File: config.mk
export PLATFORM = ihp-sg13g2
export DESIGN_NAME = alu_exec_stage
export DESIGN_NICKNAME = d
export VERILOG_FILES = /design/src/rtl/alu_exec_stage.sv
export SDC_FILE = /design/constraint.sdc
export NUM_CORES = 1
export LEC_CHECK = 0
export BUFFER_PORTS_ARGS = -buffer_cell sg13g2_buf_1
export CORE_MARGIN = 20
export CORE_UTILIZATION = 40
export DETAILED_ROUTE_END_ITERATION = 10
export PLACE_DENSITY_LB_ADDON = 0.05
export SYNTH_ARGS = -nofsm -noshare
export SYNTH_HDL_FRONTEND = slang
export SYNTH_SLANG_ARGS = --single-unit
File: constraint.sdc
create_clock -name clk -period 2.6 [get_ports clk]
set_input_delay 0 -clock clk [delete_from_list [all_inputs] [get_ports clk]]
set_output_delay 0 -clock clk [all_outputs]
set_load 0.01 [all_outputs]
File: src/rtl/alu_exec_stage.sv
// -----------------------------------------------------------------------------
// alu_exec_stage
//   Execute-stage ALU with valid/ready handshakes on both sides. Each accepted
//   operation is evaluated combinationally from SrcA/SrcB/ALUCtl and stored,
//   together with its Zero/Overflow/Illegal flags, in a 2-entry result FIFO
//   so downstream backpressure never drops a result.
//
//   Ports:
//     clk, rst_n       clock, asynchronous active-low reset
//     flush            synchronous flush; empties the buffer, drops same-cycle push
//     in_valid/in_ready    upstream handshake (in_ready depends on state only)
//     ALUCtl, SrcA, SrcB   operation code and operands
//     out_valid/out_ready  downstream handshake
//     ALUResult, Zero, Overflow, Illegal   head-of-buffer result and flags
//                                          (all driven 0 when the buffer is empty)
//
//   Optional feature macro: ALU_EXEC_NOR_EN enables ALUCtl 4'b1100 as NOR.
// -----------------------------------------------------------------------------
module alu_exec_stage #(
    parameter int WIDTH = 32
) (
    input  logic             clk,
    input  logic             rst_n,
    input  logic             flush,
    input  logic             in_valid,
    output logic             in_ready,
    input  logic [3:0]       ALUCtl,
    input  logic [WIDTH-1:0] SrcA,
    input  logic [WIDTH-1:0] SrcB,
    output logic             out_valid,
    input  logic             out_ready,
    output logic [WIDTH-1:0] ALUResult,
    output logic             Zero,
    output logic             Overflow,
    output logic             Illegal
);

    // Entry layout: {result, zero, overflow, illegal}
    localparam int EW = WIDTH + 3;

    // Evaluate one operation into a packed buffer entry.
    function automatic logic [EW-1:0] alu_eval(
        input logic [3:0]       ctl,
        input logic [WIDTH-1:0] a,
        input logic [WIDTH-1:0] b
    );
        logic [WIDTH-1:0] sum;
        logic [WIDTH-1:0] diff;
        logic [WIDTH-1:0] res;
        logic             add_ovf;
        logic             sub_ovf;
        logic             lt;
        logic             ovf;
        logic             ill;
        sum     = a + b;
        diff    = a - b;
        add_ovf = (a[WIDTH-1] == b[WIDTH-1]) & (sum[WIDTH-1] != a[WIDTH-1]);
        sub_ovf = (a[WIDTH-1] != b[WIDTH-1]) & (diff[WIDTH-1] != a[WIDTH-1]);
        // Sign of the difference corrected for overflow gives a true signed compare.
        lt      = diff[WIDTH-1] ^ sub_ovf;
        res     = {WIDTH{1'b0}};
        ovf     = 1'b0;
        ill     = 1'b0;
        case (ctl)
            4'b0000: res = a & b;
            4'b0001: res = a | b;
            4'b0010: begin
                res = sum;
                ovf = add_ovf;
            end
            4'b0110: begin
                res = diff;
                ovf = sub_ovf;
            end
            4'b0111: res = {{(WIDTH-1){1'b0}}, lt};
`ifdef ALU_EXEC_NOR_EN
            4'b1100: res = ~(a | b);
`endif
            default: begin
                res = {WIDTH{1'b0}};
                ill = 1'b1;
            end
        endcase
        return {res, (res == {WIDTH{1'b0}}), ovf, ill};
    endfunction

    logic [1:0]    count_r;
    logic          wr_ptr_r;
    logic          rd_ptr_r;
    logic [EW-1:0] mem_r [2];

    logic          push_s;
    logic          pop_s;
    logic [EW-1:0] entry_s;
    logic [EW-1:0] head_s;

    // Handshake decode; in_ready comes only from registered occupancy.
    always_comb begin
        in_ready  = (count_r != 2'd2);
        out_valid = (count_r != 2'd0);
        push_s    = in_valid & in_ready;
        pop_s     = out_valid & out_ready;
        entry_s   = alu_eval(ALUCtl, SrcA, SrcB);
    end

    // Buffer state: async reset, flush wins over push/pop.
    always_ff @(posedge clk or negedge rst_n) begin
        if (!rst_n) begin
            count_r  <= 2'd0;
            wr_ptr_r <= 1'b0;
            rd_ptr_r <= 1'b0;
            mem_r[0] <= {EW{1'b0}};
            mem_r[1] <= {EW{1'b0}};
        end else if (flush) begin
            count_r  <= 2'd0;
            wr_ptr_r <= 1'b0;
            rd_ptr_r <= 1'b0;
        end else begin
            if (push_s) begin
                mem_r[wr_ptr_r] <= entry_s;
                wr_ptr_r        <= ~wr_ptr_r;
            end
            if (pop_s) begin
                rd_ptr_r <= ~rd_ptr_r;
            end
            count_r <= count_r + {1'b0, push_s} - {1'b0, pop_s};
        end
    end

    // Present the head entry; force zeros when nothing is buffered.
    always_comb begin
        head_s = mem_r[rd_ptr_r];
        if (out_valid) begin
            {ALUResult, Zero, Overflow, Illegal} = head_s;
        end else begin
            {ALUResult, Zero, Overflow, Illegal} = {EW{1'b0}};
        end
    end

endmodule

File: ihp-sg13g2_excerpts/config.mk
# From ihp-sg13g2/config.mk (excerpt)
# The design's config.mk overrides what is set with ?=.
export DONT_USE_CELLS += \
sg13g2_lgcp_1 \
sg13g2_sighold \
sg13g2_slgcp_1 \
sg13g2_dfrbp_2
export MIN_ROUTING_LAYER    ?= Metal2
export MAX_ROUTING_LAYER    ?= Metal5
File: ihp-sg13g2_excerpts/tech.lef
# From ihp-sg13g2/lef/sg13g2_tech.lef (excerpt)
LAYER Metal1
  TYPE ROUTING ;
  DIRECTION HORIZONTAL ;
  PITCH 0.42 ;
  WIDTH 0.16 ;
END Metal1
LAYER Metal2
  TYPE ROUTING ;
  DIRECTION VERTICAL ;
  PITCH 0.48 ;
  WIDTH 0.20 ;
END Metal2
LAYER Metal3
  TYPE ROUTING ;
  DIRECTION HORIZONTAL ;
  PITCH 0.42 ;
  WIDTH 0.20 ;
END Metal3
LAYER Metal4
  TYPE ROUTING ;
  DIRECTION VERTICAL ;
  PITCH 0.48 ;
  WIDTH 0.20 ;
END Metal4
LAYER Metal5
  TYPE ROUTING ;
  DIRECTION HORIZONTAL ;
  PITCH 0.42 ;
  WIDTH 0.20 ;
END Metal5
# From ihp-sg13g2/lef/sg13g2_stdcell.lef (excerpt)
SITE CoreSite
  CLASS CORE ;
  SIZE 0.48 BY 3.78 ;
END CoreSite
File: ihp-sg13g2_excerpts/setRC.tcl
# From ihp-sg13g2/setRC.tcl (excerpt)
# Resistance in kohm and capacitance in pF, per um of wire. Final timing uses extracted values instead.
set_layer_rc -layer Metal2 -resistance 2.53519E-03 -capacitance 1.69121E-04
set_layer_rc -layer Metal3 -resistance 1.54329E-03 -capacitance 1.82832E-04
set_layer_rc -layer Metal4 -resistance 6.31424E-04 -capacitance 1.66454E-04
set_layer_rc -layer Metal5 -resistance 6.84051E-04 -capacitance 8.57431E-05
set_wire_rc -signal -resistance 2.07259E-03 -capacitance 1.73072E-04
set_wire_rc -clock -resistance 2.48603E-03 -capacitance 1.44812E-04
File: ihp-sg13g2_excerpts/cells.lib
/* Parts of the Liberty data used for synthesis and timing (excerpt, values as in the source).
   Cells: for some kinds of gate, the type with the most instances after synthesis of run 1. Some
   cells of the worst setup path after layout of run 1 are included. Some of that path's arcs have
   their delay table, in full. Everything else is left out. */
/* ihp-sg13g2/lib/sg13g2_stdcell_typ_1p20V_25C.lib */
library (sg13g2_stdcell_typ_1p20V_25C) {
  delay_model : table_lookup;
  capacitive_load_unit (1,pf);
  leakage_power_unit : "1pW";
  time_unit : "1ns";
  voltage_unit : "1V";
  nom_temperature : 25;
  nom_voltage : 1.2;
  operating_conditions (sg13g2_stdcell_typ_1p20V_25C) {
    process : 1;
    temperature : 25;
    voltage : 1.2;
  }
  lu_table_template (TIMING_DELAY_7x7ds1) {
    variable_1 : input_net_transition;
    variable_2 : total_output_net_capacitance;
  }
  cell (sg13g2_a21oi_1) {
    area : 9.072;
    cell_leakage_power : 114.477;
    pin (Y) {
      direction : "output";
      function : "!((A1*A2)+B1)";
      max_capacitance : 0.3;
      timing () {
        related_pin : "A2";
        timing_sense : negative_unate;
        timing_type : combinational;
        cell_fall (TIMING_DELAY_7x7ds1) {
          index_1 ("0.0186, 0.0966, 0.174, 0.3294, 0.6408, 1.263, 2.5074");
          index_2 ("0.001, 0.0234, 0.039, 0.0648, 0.108, 0.18, 0.3");
          values ( \
            "0.0437264, 0.138243, 0.202253, 0.307777, 0.484323, 0.777835, 1.26719", \
            "0.0725252, 0.175583, 0.240124, 0.345771, 0.522307, 0.816419, 1.30523", \
            "0.0914559, 0.207923, 0.275062, 0.381905, 0.558629, 0.85247, 1.34211", \
            "0.117786, 0.261257, 0.336195, 0.449849, 0.629933, 0.924408, 1.41415", \
            "0.153592, 0.344823, 0.436272, 0.566693, 0.762833, 1.06775, 1.55973", \
            "0.200996, 0.46861, 0.587389, 0.752247, 0.983912, 1.32493, 1.84301", \
            "0.265774, 0.637842, 0.805929, 1.027, 1.32473, 1.73945, 2.33171" \
          );
        }
      }
    }
    pin (A1) {
      direction : "input";
      capacitance : 0.00301392;
    }
    pin (A2) {
      direction : "input";
      capacitance : 0.00304949;
    }
    pin (B1) {
      direction : "input";
      capacitance : 0.00287829;
    }
  }
  cell (sg13g2_nand2_1) {
    area : 7.2576;
    cell_leakage_power : 81.2456;
    pin (Y) {
      direction : "output";
      function : "!(A*B)";
      max_capacitance : 0.3;
    }
    pin (A) {
      direction : "input";
      capacitance : 0.00288593;
    }
    pin (B) {
      direction : "input";
      capacitance : 0.00297812;
    }
  }
  cell (sg13g2_nand4_1) {
    area : 10.8864;
    pin (Y) {
      direction : "output";
      function : "!(A*B*C*D)";
      max_capacitance : 0.3;
      timing () {
        related_pin : "D";
        timing_sense : negative_unate;
        timing_type : combinational;
        cell_fall (TIMING_DELAY_7x7ds1) {
          index_1 ("0.0186, 0.0966, 0.174, 0.3294, 0.6408, 1.263, 2.5074");
          index_2 ("0.001, 0.0234, 0.039, 0.0648, 0.108, 0.18, 0.3");
          values ( \
            "0.0829563, 0.26089, 0.383439, 0.585524, 0.924268, 1.4886, 2.429", \
            "0.108794, 0.289985, 0.412895, 0.615797, 0.954387, 1.51909, 2.45905", \
            "0.1265, 0.313436, 0.436884, 0.639755, 0.978807, 1.54337, 2.48389", \
            "0.15249, 0.354015, 0.480567, 0.684932, 1.02435, 1.58912, 2.53059", \
            "0.187634, 0.422377, 0.557601, 0.77073, 1.11463, 1.68012, 2.62139", \
            "0.228723, 0.531543, 0.685669, 0.918641, 1.28188, 1.86062, 2.80524", \
            "0.284925, 0.693449, 0.885356, 1.15815, 1.56272, 2.18255, 3.1595" \
          );
        }
      }
    }
    pin (A) {
      direction : "input";
      capacitance : 0.00287103;
    }
    pin (B) {
      direction : "input";
      capacitance : 0.00301034;
    }
    pin (C) {
      direction : "input";
      capacitance : 0.00302907;
    }
    pin (D) {
      direction : "input";
      capacitance : 0.00299934;
    }
  }
  cell (sg13g2_nor2_1) {
    area : 7.2576;
    cell_leakage_power : 82.9235;
    pin (Y) {
      direction : "output";
      function : "!(A+B)";
      max_capacitance : 0.3;
    }
    pin (A) {
      direction : "input";
      capacitance : 0.00304068;
    }
    pin (B) {
      direction : "input";
      capacitance : 0.00291906;
    }
  }
  cell (sg13g2_o21ai_1) {
    area : 9.072;
    cell_leakage_power : 126.64;
    pin (Y) {
      direction : "output";
      function : "!((A1+A2)*B1)";
      max_capacitance : 0.3;
      timing () {
        related_pin : "A1";
        timing_sense : negative_unate;
        timing_type : combinational;
        cell_rise (TIMING_DELAY_7x7ds1) {
          index_1 ("0.0186, 0.0966, 0.174, 0.3294, 0.6408, 1.263, 2.5074");
          index_2 ("0.001, 0.0234, 0.039, 0.0648, 0.108, 0.18, 0.3");
          values ( \
            "0.0668415, 0.223627, 0.330984, 0.508018, 0.804765, 1.29807, 2.12143", \
            "0.0953483, 0.256032, 0.363672, 0.540956, 0.837477, 1.33134, 2.15476", \
            "0.113884, 0.283765, 0.391799, 0.569293, 0.86581, 1.36012, 2.18272", \
            "0.14018, 0.334521, 0.447091, 0.626565, 0.923634, 1.41808, 2.24234", \
            "0.177062, 0.419033, 0.545726, 0.737104, 1.04045, 1.5361, 2.35958", \
            "0.230108, 0.545586, 0.69841, 0.92049, 1.25197, 1.76604, 2.59242", \
            "0.311662, 0.729801, 0.929623, 1.20332, 1.59581, 2.17108, 3.04503" \
          );
        }
      }
    }
    pin (A1) {
      direction : "input";
      capacitance : 0.00337155;
    }
    pin (A2) {
      direction : "input";
      capacitance : 0.0033406;
    }
    pin (B1) {
      direction : "input";
      capacitance : 0.00320963;
    }
  }
}
Word-level counts from Yosys, hierarchy flattened
Cells that the tools add are included.

storage, ports and cells
  register bits after elaboration = 74
  logic and storage cells = 59

cells by class
  $add $sub $neg = 4
  magnitude comparators = 3
  eq/ne operators = 9
  muxes and demuxes = 18
  bitwise operators = 12
  reduce and logical (&&, ||, !) cells = 8

operators with widths
  cell                                                       number
  one-hot mux 32 bit (5 select lines)                        1
  2-to-1 mux 35 bit                                          4
  bitwise mux 70 bit                                         1
  demux 35 bit (select 1 bit)                                1
  adder 32 bit                                               1
  bitwise AND 32 bit                                         1
  logical NOT 32 bit                                         1
  2-to-1 mux 32 bit                                          1
  OR 32 bit                                                  1
  subtractor 32 bit                                          1
  == test 4 x 3 -> 1 bit (second input constant)             2
  2-to-1 mux 1 bit                                           8
  nonzero test 2 bit                                         3
  OR reduction 5 bit                                         1
  bitwise AND 1 bit                                          4
  == test 4 x 1 -> 1 bit (second input constant)             1
  == test 4 x 2 -> 1 bit (second input constant)             1
  greater-or-equal comparator 2 bit (second input constant)  2
  logical NOT 4 bit                                          1
  inverter 1 -> 2 bit                                        2
  inequality test 1 bit                                      3
  inverter 1 bit                                             3
  adder 2 x 1 -> 2 bit                                       1
  < comparator 2 x 1 -> 1 bit (second input constant)        1
  other kinds (8)                                            8

Longest topological paths before layout
Gate-level depths: netlist of run 1.

  depth in word-level cells = 7
  depth in mapped cells = 18
  mapped depth without buffers = 13

Least setup slack after synthesis of run 1
Ideal clock, no wire load.

  path kind = input to register
  from = input SrcB[0]
  to = register mem_r[37] (netlist name)
  arrival time = 2049 ps
  setup slack = 423 ps
  cell stages on the path = 17
  cell sequence = buf_8 > nand2b_1 > a221oi_1 > or4_1 > buf_2 > nand4_1 > buf_1 > nand2_1 > a22oi_1 > buf_2 > a221oi_1 > mux2_1 > nor4_1 > and4_1 > nand4_1 > or4_1 > o21ai_1

between the ends
  word-level cells in the longest chain between the ends = 7

ends and longest elaborated chain
  element                                RTL line  source
  from (decl)                            29        input logic [WIDTH-1:0] SrcB,
  subtractor 32 bit                      56        diff = a - b;
  inequality test 1 bit                  58        sub_ovf = (a[WIDTH-1] != b[WIDTH-1]) & (diff[WIDTH-1] != a[WIDTH-1]);
  bitwise AND 1 bit                      58
  XOR 1 bit                              60        lt = diff[WIDTH-1] ^ sub_ovf;
  one-hot mux 32 bit (5 select lines) *  64        case (ctl)
  logical NOT 32 bit *                   84        return {res, (res == {WIDTH{1'b0}}), ovf, ill};
  bitwise mux 70 bit *                   120       mem_r[wr_ptr_r] <= entry_s;
  to (signal, indexed assignment)        120
  to (decl)                              90        logic [EW-1:0] mem_r [2];

Every way passes the cells marked *; elsewhere a longest branch is shown, timed or not.
A chain may end at the register's enable or synchronous reset.

Worst setup path after layout of run 1
  from = input SrcB[5]
  to = register mem_r[37] (netlist name)

The elaborated chain is that of the path after synthesis.

Cells and area after synthesis of run 1, for the excerpt's cell types
cells by type
  cell              number  area of all instances (µm²)
  nand2_1           174     1262.8
  o21ai_1           159     1442.4
  a21oi_1           144     1306.4
  nor2_1            126     914.5
  nand4_1           19      206.8
  other types (27)  737     10569.8
  all cells         1359    15702.7

Worst setup path after layout of run 1, arc by arc
Loads are pin plus wire capacitance. Wire resistance can move a delay away from a plain table lookup.

start of the path
  path kind = input to register
  input arrival = 0.0000 ns

arcs
  cell     timing arc  edge in and out  wire delay to the input (ns)  slew at the input (ns)  load capacitance (pF)  cell delay (ns)
  buf_1    A->X        fall->fall       0.0000                        0.0001                  0.0369                 0.1295
  buf_1    A->X        fall->fall       0.0004                        0.1191                  0.0075                 0.1078
  a22oi_1  B1->Y       fall->rise       0.0000                        0.0350                  0.0108                 0.1218
  nand2_1  A->Y        rise->fall       0.0001                        0.1259                  0.0137                 0.1264
  nor4_2   C->Y        fall->rise       0.0002                        0.1038                  0.0230                 0.2502
  nor4_2   B->Y        rise->fall       0.0007                        0.2473                  0.0177                 0.1289
  buf_1    A->X        fall->fall       0.0006                        0.1065                  0.0221                 0.1414
  o21ai_1  A2->Y       fall->rise       0.0002                        0.0774                  0.0068                 0.1228
  a21oi_1  A2->Y       rise->fall       0.0001                        0.1421                  0.0264                 0.2071
  o21ai_1  A2->Y       fall->rise       0.0007                        0.1719                  0.0116                 0.1921
  a21oi_1  A2->Y       rise->fall       0.0001                        0.1660                  0.0048                 0.1092
  nor4_1   A->Y        fall->rise       0.0000                        0.0636                  0.0087                 0.2221
  and4_1   B->X        rise->rise       0.0001                        0.1995                  0.0053                 0.2030
  nand4_1  D->Y        rise->fall       0.0000                        0.0492                  0.0076                 0.1460
  or4_1    C->X        fall->fall       0.0001                        0.1328                  0.0088                 0.2323
  o21ai_1  A1->Y       fall->rise       0.0001                        0.0592                  0.0017                 0.0869

at the end point
  arrival time = 2.5311 ns
  required time = 2.7641 ns
  setup slack = 0.2330 ns

==> results of run 1 <==
-- metrics by stage --
stage / instances / power, uW
after floorplan: 1359 / 2600
after global placement: 1540 / 2920
after detailed placement: 1540 / 2930
after CTS: 1568 / 4240
after global routing: 1576 / 4430
final: 1576 / 4220
-- flip-flops by register name, summed over array words and instances (netlist names) --
signal / cells
count_r: 2
wr_ptr_r: 1
mem_r: 70
rd_ptr_r: 1
-- where the power goes --
part           internal (uW)  switching [uW]
registers               1810            70.3
logic                    424             627
clock network            925             366
-- final cells by class --
type | count | area (um^2)
Clock buffer | 17 | 749
Inverter | 50 | 272
Multi-Input combinational cell | 1103 | 10700
Clock inverter | 6 | 32.7
Fill cell | 2490 | 20300
Timing Repair Buffer | 326 | 2470
Sequential cell | 74 | 3630
-- tightest hold or removal path, stage by stage --
cell     delay [ps]
buf_1           100
nor2_1           90
a21oi_1          70
-- metal layers --
metal / vias up / track usage, % / share of wire, %
Metal1: 5197 / - / -
Metal2: 4508 / 21.7 / 50
Metal3: 204 / 15.6 / 47
Metal4: 0 / 0 / 2.8
Metal5: - / 0 / 0
-- placed cells by master (no fill, tap or decap), drive strengths merged --
cell type    synthesis  routed
a21oi              145     145
nand2              174     174
nand3               40      40
nand4               19      19
or2                 19      19
nor2               127     127
or4                  6       6
dlygate4sd3          0       5
dfrbpq              74      74
or3                  6       6
nand2b              82      82
nand3b               6       6
a22oi               24      24
xor2                23      23
nor4                29      29
and2                25      25
xnor2               30      30
mux2                26      26
and4                 6       6
buf                132     338
a221oi              41      41
and3                15      15
nor2b               31      31
inv                 50      56
o21ai              159     159
nor3                45      45
a21o                25      25
-- worst paths after layout --
kind | slack [ps] | end | start
min in group asynchronous | 340 | mem_r[30] | rst_n
max in group asynchronous | 1550 | mem_r[43] | rst_n
max | 230 | mem_r[37] | SrcB[5]
min | 30 | mem_r[35] | ALUCtl[3]
max reg2reg | 950 | mem_r[64] | count_r[0]
min reg2reg | 280 | mem_r[23] | mem_r[23]
-- cells by family after synthesis --
logic type	synth area share [%]
and+or+nand+nor	34.7
AOI/OAI and AO/OA	25.1
DFF	23.1
buffers and inverters	9.20
xor gates and xnor gates	4.90
muxes	3.00
-- what timing repair did --
item / CTS / global route
gates resized for setup: 0 / 4
hold endpoints to repair: 6 / 0
setup buffers: 0 / 8
hold buffers: 5 / 0
endpoints found under the setup margin: 0 / 2
==> reports/metrics.yaml, run 1 <==
status:
  violations: "fanout limit"
  outcome: "finished with violations"
die:
  core_area_um2: 38100
  die-width_um: 238
  boundaryPins: 110
  tap_cells: 0
  start_util_pct: 41.2
  row_count: 51
  die_h_um: 238
  dieArea_um2: 56700
grt:
  grt_pass1_vias: 9954
  grt.overflow.total: 0
  antenna_found_initial: 0
  grt_first_pass_wirelength_um: 63100
  grt_usage_pct: 9.18
  grt_max_degree: 17
synth:
  yosysTopAreaCellShare_pct: 23.1
  ys_seq_area_share_pct: 23.1
  synth.area.top_cells: "dfrbpq_1 (23%), o21ai_1 (9.2%), a21oi_1 (8.3%)"
  synth_area_leader_cell: "dfrbpq_1"
  post-synth-top-count-cell: "nand2_1"
  syn-num-nets: 1432
  synthTopCellsByCount: "nand2_1 (174), o21ai_1 (159), a21oi_1 (144)"
  ys.flop_type: "dfrbpq_1"
  yosysWarnings: 1
  syn_area_um2: 15700
  ys_ff_latch: 74
  syn-instance-count: 1359
  syn_avg_cell_area_um2: 11.6
  yosysUniqueCellTypes: 32
final_layout:
  stdcell_area_um2: 17800
  final_nets: 1645
  postLayoutCoreUtil_pct: 46.8
  n_antenna_cell: 0
  drive_gt1_share_pct: 2.79
  area_delta_synth_final_pct: 13.5
setup_path:
  cp_top_family: "simple AND/OR/NAND/NOR gates"
  critPathMaxFanout: 8
  cp.depth: 16
  crit_path_start_kind: "primary input"
  cp-end-kind: "flip-flop"
  critPathArrivalTime_ps: 2530
  rr_worst_depth: 9
  critical_path_class: "in2reg"
  crit_path_cell_trace: "buf_1 -> buf_1 -> a22oi_1 -> nand2_1 -> nor4_2 -> nor4_2 -> buf_1 -> o21ai_1 -> a21oi_1 -> o21ai_1 -> a21oi_1 -> nor4_1 -> and4_1 -> nand4_1 -> or4_1 -> o21ai_1"
  cpPeakStageDelay_ps: 250
  cp_num_buf_inv: 3
  critPathSlowestCell: "nor4_2"
  required_ps: 2760
clocking:
  cts.clk_slew.worst_paths_ps: 30
  htree_num_levels: 4
  clock-sinks: 74
  cts_tree: "built"
  ctsLongestPathBuffers: 2
  numCtsBuffers: 17
  cts-root-buf: "buf_8"
  clk_latency_ps: 290
route:
  vias_per_cell: 6.29
  route.vias.total: 9909
  drt_iter0_markers: 514
  first_pass_iters: 4
  remaining_drc_errors: 0
  dr_wl_metal4_um: 1130
  routed_wl_um: 40300
  metal3WireLength_um: 19000
  routedLengthmetal2_um: 20200
  ant_nets: 0
  detail_route.wl_per_cell_um: 25.5
sta:
  whs_ps: 33.3
  setup_viol: 0
  setup_ws_ps: 233
  max_freq_mhz: 422
  final.min_clock_period_ps: 2370
  fin_skew_ps: 4.46
  final.setup.tns_ps: 0
  drv_fanout: 1
  rsz0062_at_grt: "no"
  period_share_pct: 91.0
  hold_viol_final: 0
  worst_pin_slew_ps: 530
  slew_headroom_pct: 78.9
  drv_slew: 0
hold_path:
  hp-class: "in2reg"
  holdPathStages: 3
place:
  pre_cts_ws_ps: -226
  placed_area_um2: 16900
  gp_congestion: 0.532
  place.port_buffers: 109
  hpwl_um: 33600
power_and_ir_drop:
  max-vdd-ir-drop_v: 0.0154
  p_leak_uw: 1.32
  power.density_nw_per_um2: 237
flow_run:
  maxCapViolCount: 0
Note: power is estimated with default switching activity, not from simulation.
==> run 2: changes to the inputs <==
--- a/config.mk
+++ b/config.mk
@@ -10,6 +10,7 @@
 export CORE_UTILIZATION = 40
 export DETAILED_ROUTE_END_ITERATION = 10
 export PLACE_DENSITY_LB_ADDON = 0.05
+export SETUP_SLACK_MARGIN = 0.3
 export SYNTH_ARGS = -nofsm -noshare
 export SYNTH_HDL_FRONTEND = slang
 export SYNTH_SLANG_ARGS = --single-unit
==> run 2 against run 1 <==
Against the previous run:
- the flow still finishes with violations (fanout limit)
- critical path depth increased by 1
- routed wire length is 0.67% higher
- non-clock buffer count grew 21
- power up 0.80%
- cell area grew 2.5%
- worst setup slack improved by 220 ps
- critical endpoint is now mem_r[2]
- largest cell class unchanged
==> reports/metrics.yaml, run 2 (same netlist as run 1, synthesis figures left out) <==
sta:
  fin_skew_ps: 4.52
  whs_ps: 33.5
  setup_ws_ps: 450
  hold_viol_final: 0
  worst_pin_slew_ps: 530
  drv_fanout: 1
  final.min_clock_period_ps: 2150
  rsz0062_at_grt: "yes"
  max_freq_mhz: 465
  setup_viol: 0
  period_share_pct: 82.7
  drv_slew: 0
  slew_headroom_pct: 78.9
  final.setup.tns_ps: 0
setup_path:
  cp-end-kind: "flip-flop"
  crit_path_start_kind: "primary input"
  critPathSlowestCell: "nand4_1"
  critPathArrivalTime_ps: 2310
  required_ps: 2760
  critical_path_class: "in2reg"
  critPathMaxFanout: 5
  cpPeakStageDelay_ps: 230
  cp_num_buf_inv: 4
  cp_top_family: "simple AND/OR/NAND/NOR gates"
  crit_path_cell_trace: "buf_16 -> nand2b_2 -> a221oi_1 -> or4_1 -> nand4_1 -> buf_2 -> buf_1 -> a21o_1 -> nand3_1 -> a21oi_1 -> mux2_1 -> a221oi_1 -> buf_2 -> and4_1 -> nand4_1 -> or4_1 -> o21ai_1"
clocking:
  htree_num_levels: 4
  ctsLongestPathBuffers: 2
  numCtsBuffers: 17
  clk_latency_ps: 290
  cts.clk_slew.worst_paths_ps: 30
  cts_tree: "built"
  clock-sinks: 74
  cts-root-buf: "buf_8"
status:
  outcome: "finished with violations"
  violations: "fanout limit"
die:
  die_h_um: 238
  die-width_um: 238
  dieArea_um2: 56700
  boundaryPins: 110
  start_util_pct: 41.2
  row_count: 51
  core_area_um2: 38100
  tap_cells: 0
route:
  route.vias.total: 9997
  detail_route.wl_per_cell_um: 25.4
  drt_iter0_markers: 491
  routed_wl_um: 40500
  ant_nets: 0
  remaining_drc_errors: 0
  first_pass_iters: 4
  vias_per_cell: 6.26
grt:
  antenna_found_initial: 0
  grt_usage_pct: 9.21
  grt_pass1_vias: 9959
  grt_first_pass_wirelength_um: 63300
  grt_max_degree: 17
  grt.overflow.total: 0
final_layout:
  regMostFlops: "mem_r"
  largestRegisters: "mem_r (70), count_r (2)"
  drive_gt1_share_pct: 5.51
  n_fill_cell: 2477
  postLayoutCoreUtil_pct: 47.9
  fin_cells: 1597
  mostFrequentLayoutCells: "buf_1 (303), nand2_1 (171), o21ai_1 (159)"
  layout_commonest_cell: "buf_1"
  n_antenna_cell: 0
  area_delta_synth_final_pct: 16.3
  final_nets: 1666
  largest_reg_flops: 70
place:
  gp_congestion: 0.532
  hpwl_um: 33600
  place_inst: 1540
  place.port_buffers: 109
  pre_cts_ws_ps: -226
power_and_ir_drop:
  power.density_nw_per_um2: 233
  p_leak_uw: 1.30
  max-vdd-ir-drop_v: 0.0154
hold_path:
  hp-class: "in2reg"
flow_run:
  maxCapViolCount: 0
[run 2: cell count changes in the layout (fill, tap and decap cells not counted), moves of 4 or more]
cell	previous run	this run
nor3_1	44	39
buf_2	16	30
buf_8	3	7
nor4_1	23	17
nor3_2	1	6
nor4_2	6	12
[run 2: worst paths after layout]
kind	startpoint	endpoint	slack (ps)	depth (start not counted)
setup / recovery	SrcA[0]	mem_r[2]	450	17
min in group asynchronous	rst_n	mem_r[30]	340	2
setup reg to reg	count_r[0]	mem_r[64]	950	9
hold / removal	ALUCtl[3]	mem_r[35]	30	3
max in group asynchronous	rst_n	mem_r[43]	1550	5
hold reg to reg	mem_r[23]	mem_r[23]	280	2
[run 2: power breakdown]
| group | total (uW) | switching [uW] | internal (uW) |
|---|---|---|---|
| clock | 1290 | 366 | 925 |
| combinational | 1080 | 636 | 448 |
| sequential | 1880 | 70.1 | 1810 |
| total | 4260 | 1070 | 3180 |
[run 2: worst reg2reg max path: cells and delay by family, from the launching register on]
family / cells / stage delay [ps]
and+or+nand+nor: 4 / 690
buffers and inverters: 4 / 580
AOI/OAI and AO/OA: 1 / 60
DFF: 1 / 200
[run 2: repair_timing]
| item | CTS | global route |
|---|---|---|
| hold buffers | 5 | 0 |
| pin swaps | 4 | 34 |
| setup buffers | 5 | 24 |
| gates resized for setup | 7 | 44 |
| endpoints found under the hold margin | 6 | 0 |
| endpoints found under the setup margin | 2 | 6 |
[run 2: cell type report]
cell class                      count  area (um^2)  area share [%]
Multi-Input combinational cell   1103        10800            59.2
Sequential cell                    74         3630            19.8
Timing Repair Buffer              347         2770            15.2
Clock buffer                       17          749            4.10
Inverter                           50          276            1.51
Clock inverter                      6         32.7           0.179
[run 2: stage by stage]
stage	power (uW)	instance area, um^2
4_1_cts	4240	17800
2_1_floorplan	2600	15700
5_1_grt	4470	18300
3_3_place_gp	2920	16900
6_report	4260	18300
3_5_place_dp	2930	16900
[run 2: layer usage]
layer,GRT usage [%],wire (um)
Metal5,0,28
Metal4,0,1150
Metal3,15.6,19000
Metal2,21.8,20300
==> run 3: changes to the inputs <==
==> constraint.sdc (replaced) <==
create_clock -name clk -period 2 [get_ports clk]
set_input_delay 0 -clock clk [delete_from_list [all_inputs] [get_ports clk]]
set_output_delay 0 -clock clk [all_outputs]
set_load 0.01 [all_outputs]
==> run 3 against run 2 <==
Against the previous run:
- the flow finishes with violations (fanout limit, setup timing)
- clock-buffer cell count unchanged
- cell area increased by 16%
- utilization rose by 7.7 points
- critical path depth up 2
- critical endpoint is now mem_r[37]
- largest power group unchanged
==> reports/metrics.yaml, run 3 (same netlist as run 1, synthesis figures left out) <==
final_layout:
  mostFrequentLayoutCells: "buf_1 (524), nand2_1 (169), o21ai_1 (159)"
  area_delta_synth_final_pct: 35.0
  largestRegisters: "mem_r (70), count_r (2)"
  layout_commonest_cell: "buf_1"
  multi_input_area_um2: 11000
  n_fill_cell: 2380
  fin_cells: 1892
  final_nets: 1961
  n_antenna_cell: 0
  regMostFlops: "mem_r"
  drive_gt1_share_pct: 10.2
  largest_reg_flops: 70
  seqCellArea_um2: 3630
die:
  dieArea_um2: 56700
  row_count: 51
  boundaryPins: 110
  die-width_um: 238
  start_util_pct: 41.2
  tap_cells: 0
  die_h_um: 238
  core_area_um2: 38100
sta:
  fin_skew_ps: 6.87
  drv_slew: 0
  slew_headroom_pct: 87.0
  period_share_pct: 105
  drv_fanout: 1
  worst_pin_slew_ps: 326
  final.min_clock_period_ps: 2100
  max_freq_mhz: 476
  setup_ws_ps: -98.8
  setup_viol: 3
  rsz0062_at_grt: "yes"
  hold_viol_final: 0
setup_path:
  rr_worst_depth: 9
  cp-end-kind: "flip-flop"
  cp.depth: 19
  regToRegSetupSlack_ps: 540
  required_ps: 2170
  critical_path_class: "in2reg"
  cp_num_buf_inv: 6
  cp_common_cell: "buf_2"
  cpPeakStageDelay_ps: 220
  critPathSlowestCell: "or4_1"
  critPathMaxFanout: 4
  cp_top_family: "simple AND/OR/NAND/NOR gates"
  crit_path_cell_trace: "buf_2 -> a22oi_1 -> nor4_2 -> buf_2 -> nor4_2 -> buf_2 -> nor4_2 -> buf_8 -> a221oi_1 -> a221oi_1 -> buf_2 -> buf_2 -> nor2_1 -> a221oi_1 -> or2_1 -> nand3_1 -> a21o_1 -> or4_1 -> o21ai_1"
  r2r-start: "count_r[0]"
  critPathArrivalTime_ps: 2270
  crit_path_start_kind: "primary input"
  rr_endpoint: "mem_r[58]"
grt:
  grt_first_pass_wirelength_um: 67200
  grt_max_degree: 17
  grt_usage_pct: 9.79
  grt.overflow.total: 0
  antenna_found_initial: 0
  grt_pass1_vias: 10900
place:
  hpwl_um: 35400
  gp_congestion: 0.531
  place_inst: 1788
  place.port_buffers: 109
status:
  outcome: "finished with violations"
  violations: "fanout limit, setup timing"
clocking:
  cts-root-buf: "buf_8"
  htree_num_levels: 4
  cts_tree: "built"
  clk_latency_ps: 300
  ctsLongestPathBuffers: 2
  cts.clk_slew.worst_paths_ps: 30
  clock-sinks: 74
  numCtsBuffers: 17
route:
  detail_route.wl_per_cell_um: 22.7
  vias_per_cell: 5.78
  remaining_drc_errors: 0
  ant_nets: 0
  route.vias.total: 10900
  routed_wl_um: 42900
  drt_iter0_markers: 608
  first_pass_iters: 5
power_and_ir_drop:
  power.density_nw_per_um2: 274
  report.power.total_uw: 5800
  max-vdd-ir-drop_v: 0.00685
  p_leak_uw: 1.15
flow_run:
  maxCapViolCount: 0
hold_path:
  hp-class: "in2async"
==> run 3: changes by cell type in the layout (fill, tap and decap cells not counted), moves of 7 or more <==
| cell | delta |
|---|---|
| buf_16 | +7 |
| buf_1 | +221 |
| a21oi_1 | -15 |
| buf_8 | +17 |
| buf_2 | +47 |
| a21oi_2 | +15 |
==> run 3: final cells by class <==
cell class              count  share of cell area (%)
multi-input cells        1103                    51.7
flip-flops and latches     74                    17.1
clock buffers              17                    3.53
clock inverters             6                   0.154
inverters                  50                    1.31
repair buffers            642                    26.2
==> run 3: worst max-delay path by stage <==
stage	from	endpoint
2_1_floorplan	SrcB[13]	mem_r[2]
3_3_place_gp	SrcA[6]	mem_r[2]
3_5_place_dp	SrcA[6]	mem_r[2]
4_1_cts	SrcA[15]	mem_r[37]
5_1_grt	SrcA[1]	mem_r[37]
6_report	SrcA[1]	mem_r[37]
==> run 3: timing repair <==
| action | in CTS | in global routing |
|---|---|---|
| resized for setup | 74 | 67 |
| hold endpoints to repair | 4 | 0 |
| cloned | 0 | 0 |
| hold buffers | 4 | 0 |
| pin swaps | 58 | 48 |
| setup endpoints to repair | 19 | 32 |
| setup buffers | 46 | 31 |
==> run 3: worst register-to-register path, stage delays in order (launching register included) <==
cell and delay [ps]:
dfrbpq_1 200, inv_1 60, nand2_1 70, nand2_1 120
nor3_1 140, buf_1 180, buf_1 200, buf_1 220
nor2_1 80, a21oi_2 60
==> run 3: power breakdown <==
group / internal, uW / switching (uW)
logic: 767 / 893
registers: 2350 / 88.8
clock network: 1200 / 494
==> run 3: stage by stage <==
step	TNS, ps	utilization [%]	setup WS (ps)	cell area [um^2]	hold WS (ps)
after floorplan	-201	-	-104	15900	97.0
after global placement	-3110	49.5	-427	18900	221
after detailed placement	-4000	49.5	-491	18900	219
after CTS	-80.4	53.7	-46.6	20500	40.4
after global routing	-1540	55.6	-265	21200	41.4
final	-219	55.6	-98.8	21200	34.5
==> run 3: per-layer routing <==
metal | GRT usage [%] | vias to the layer above | routed length, um
Metal1 | - | 5825 | -
Metal2 | 23.5 | 4887 | 21500
Metal3 | 16.4 | 213 | 20000
Metal4 | 0.00762 | 2 | 1460
Metal5 | 0 | - | 3
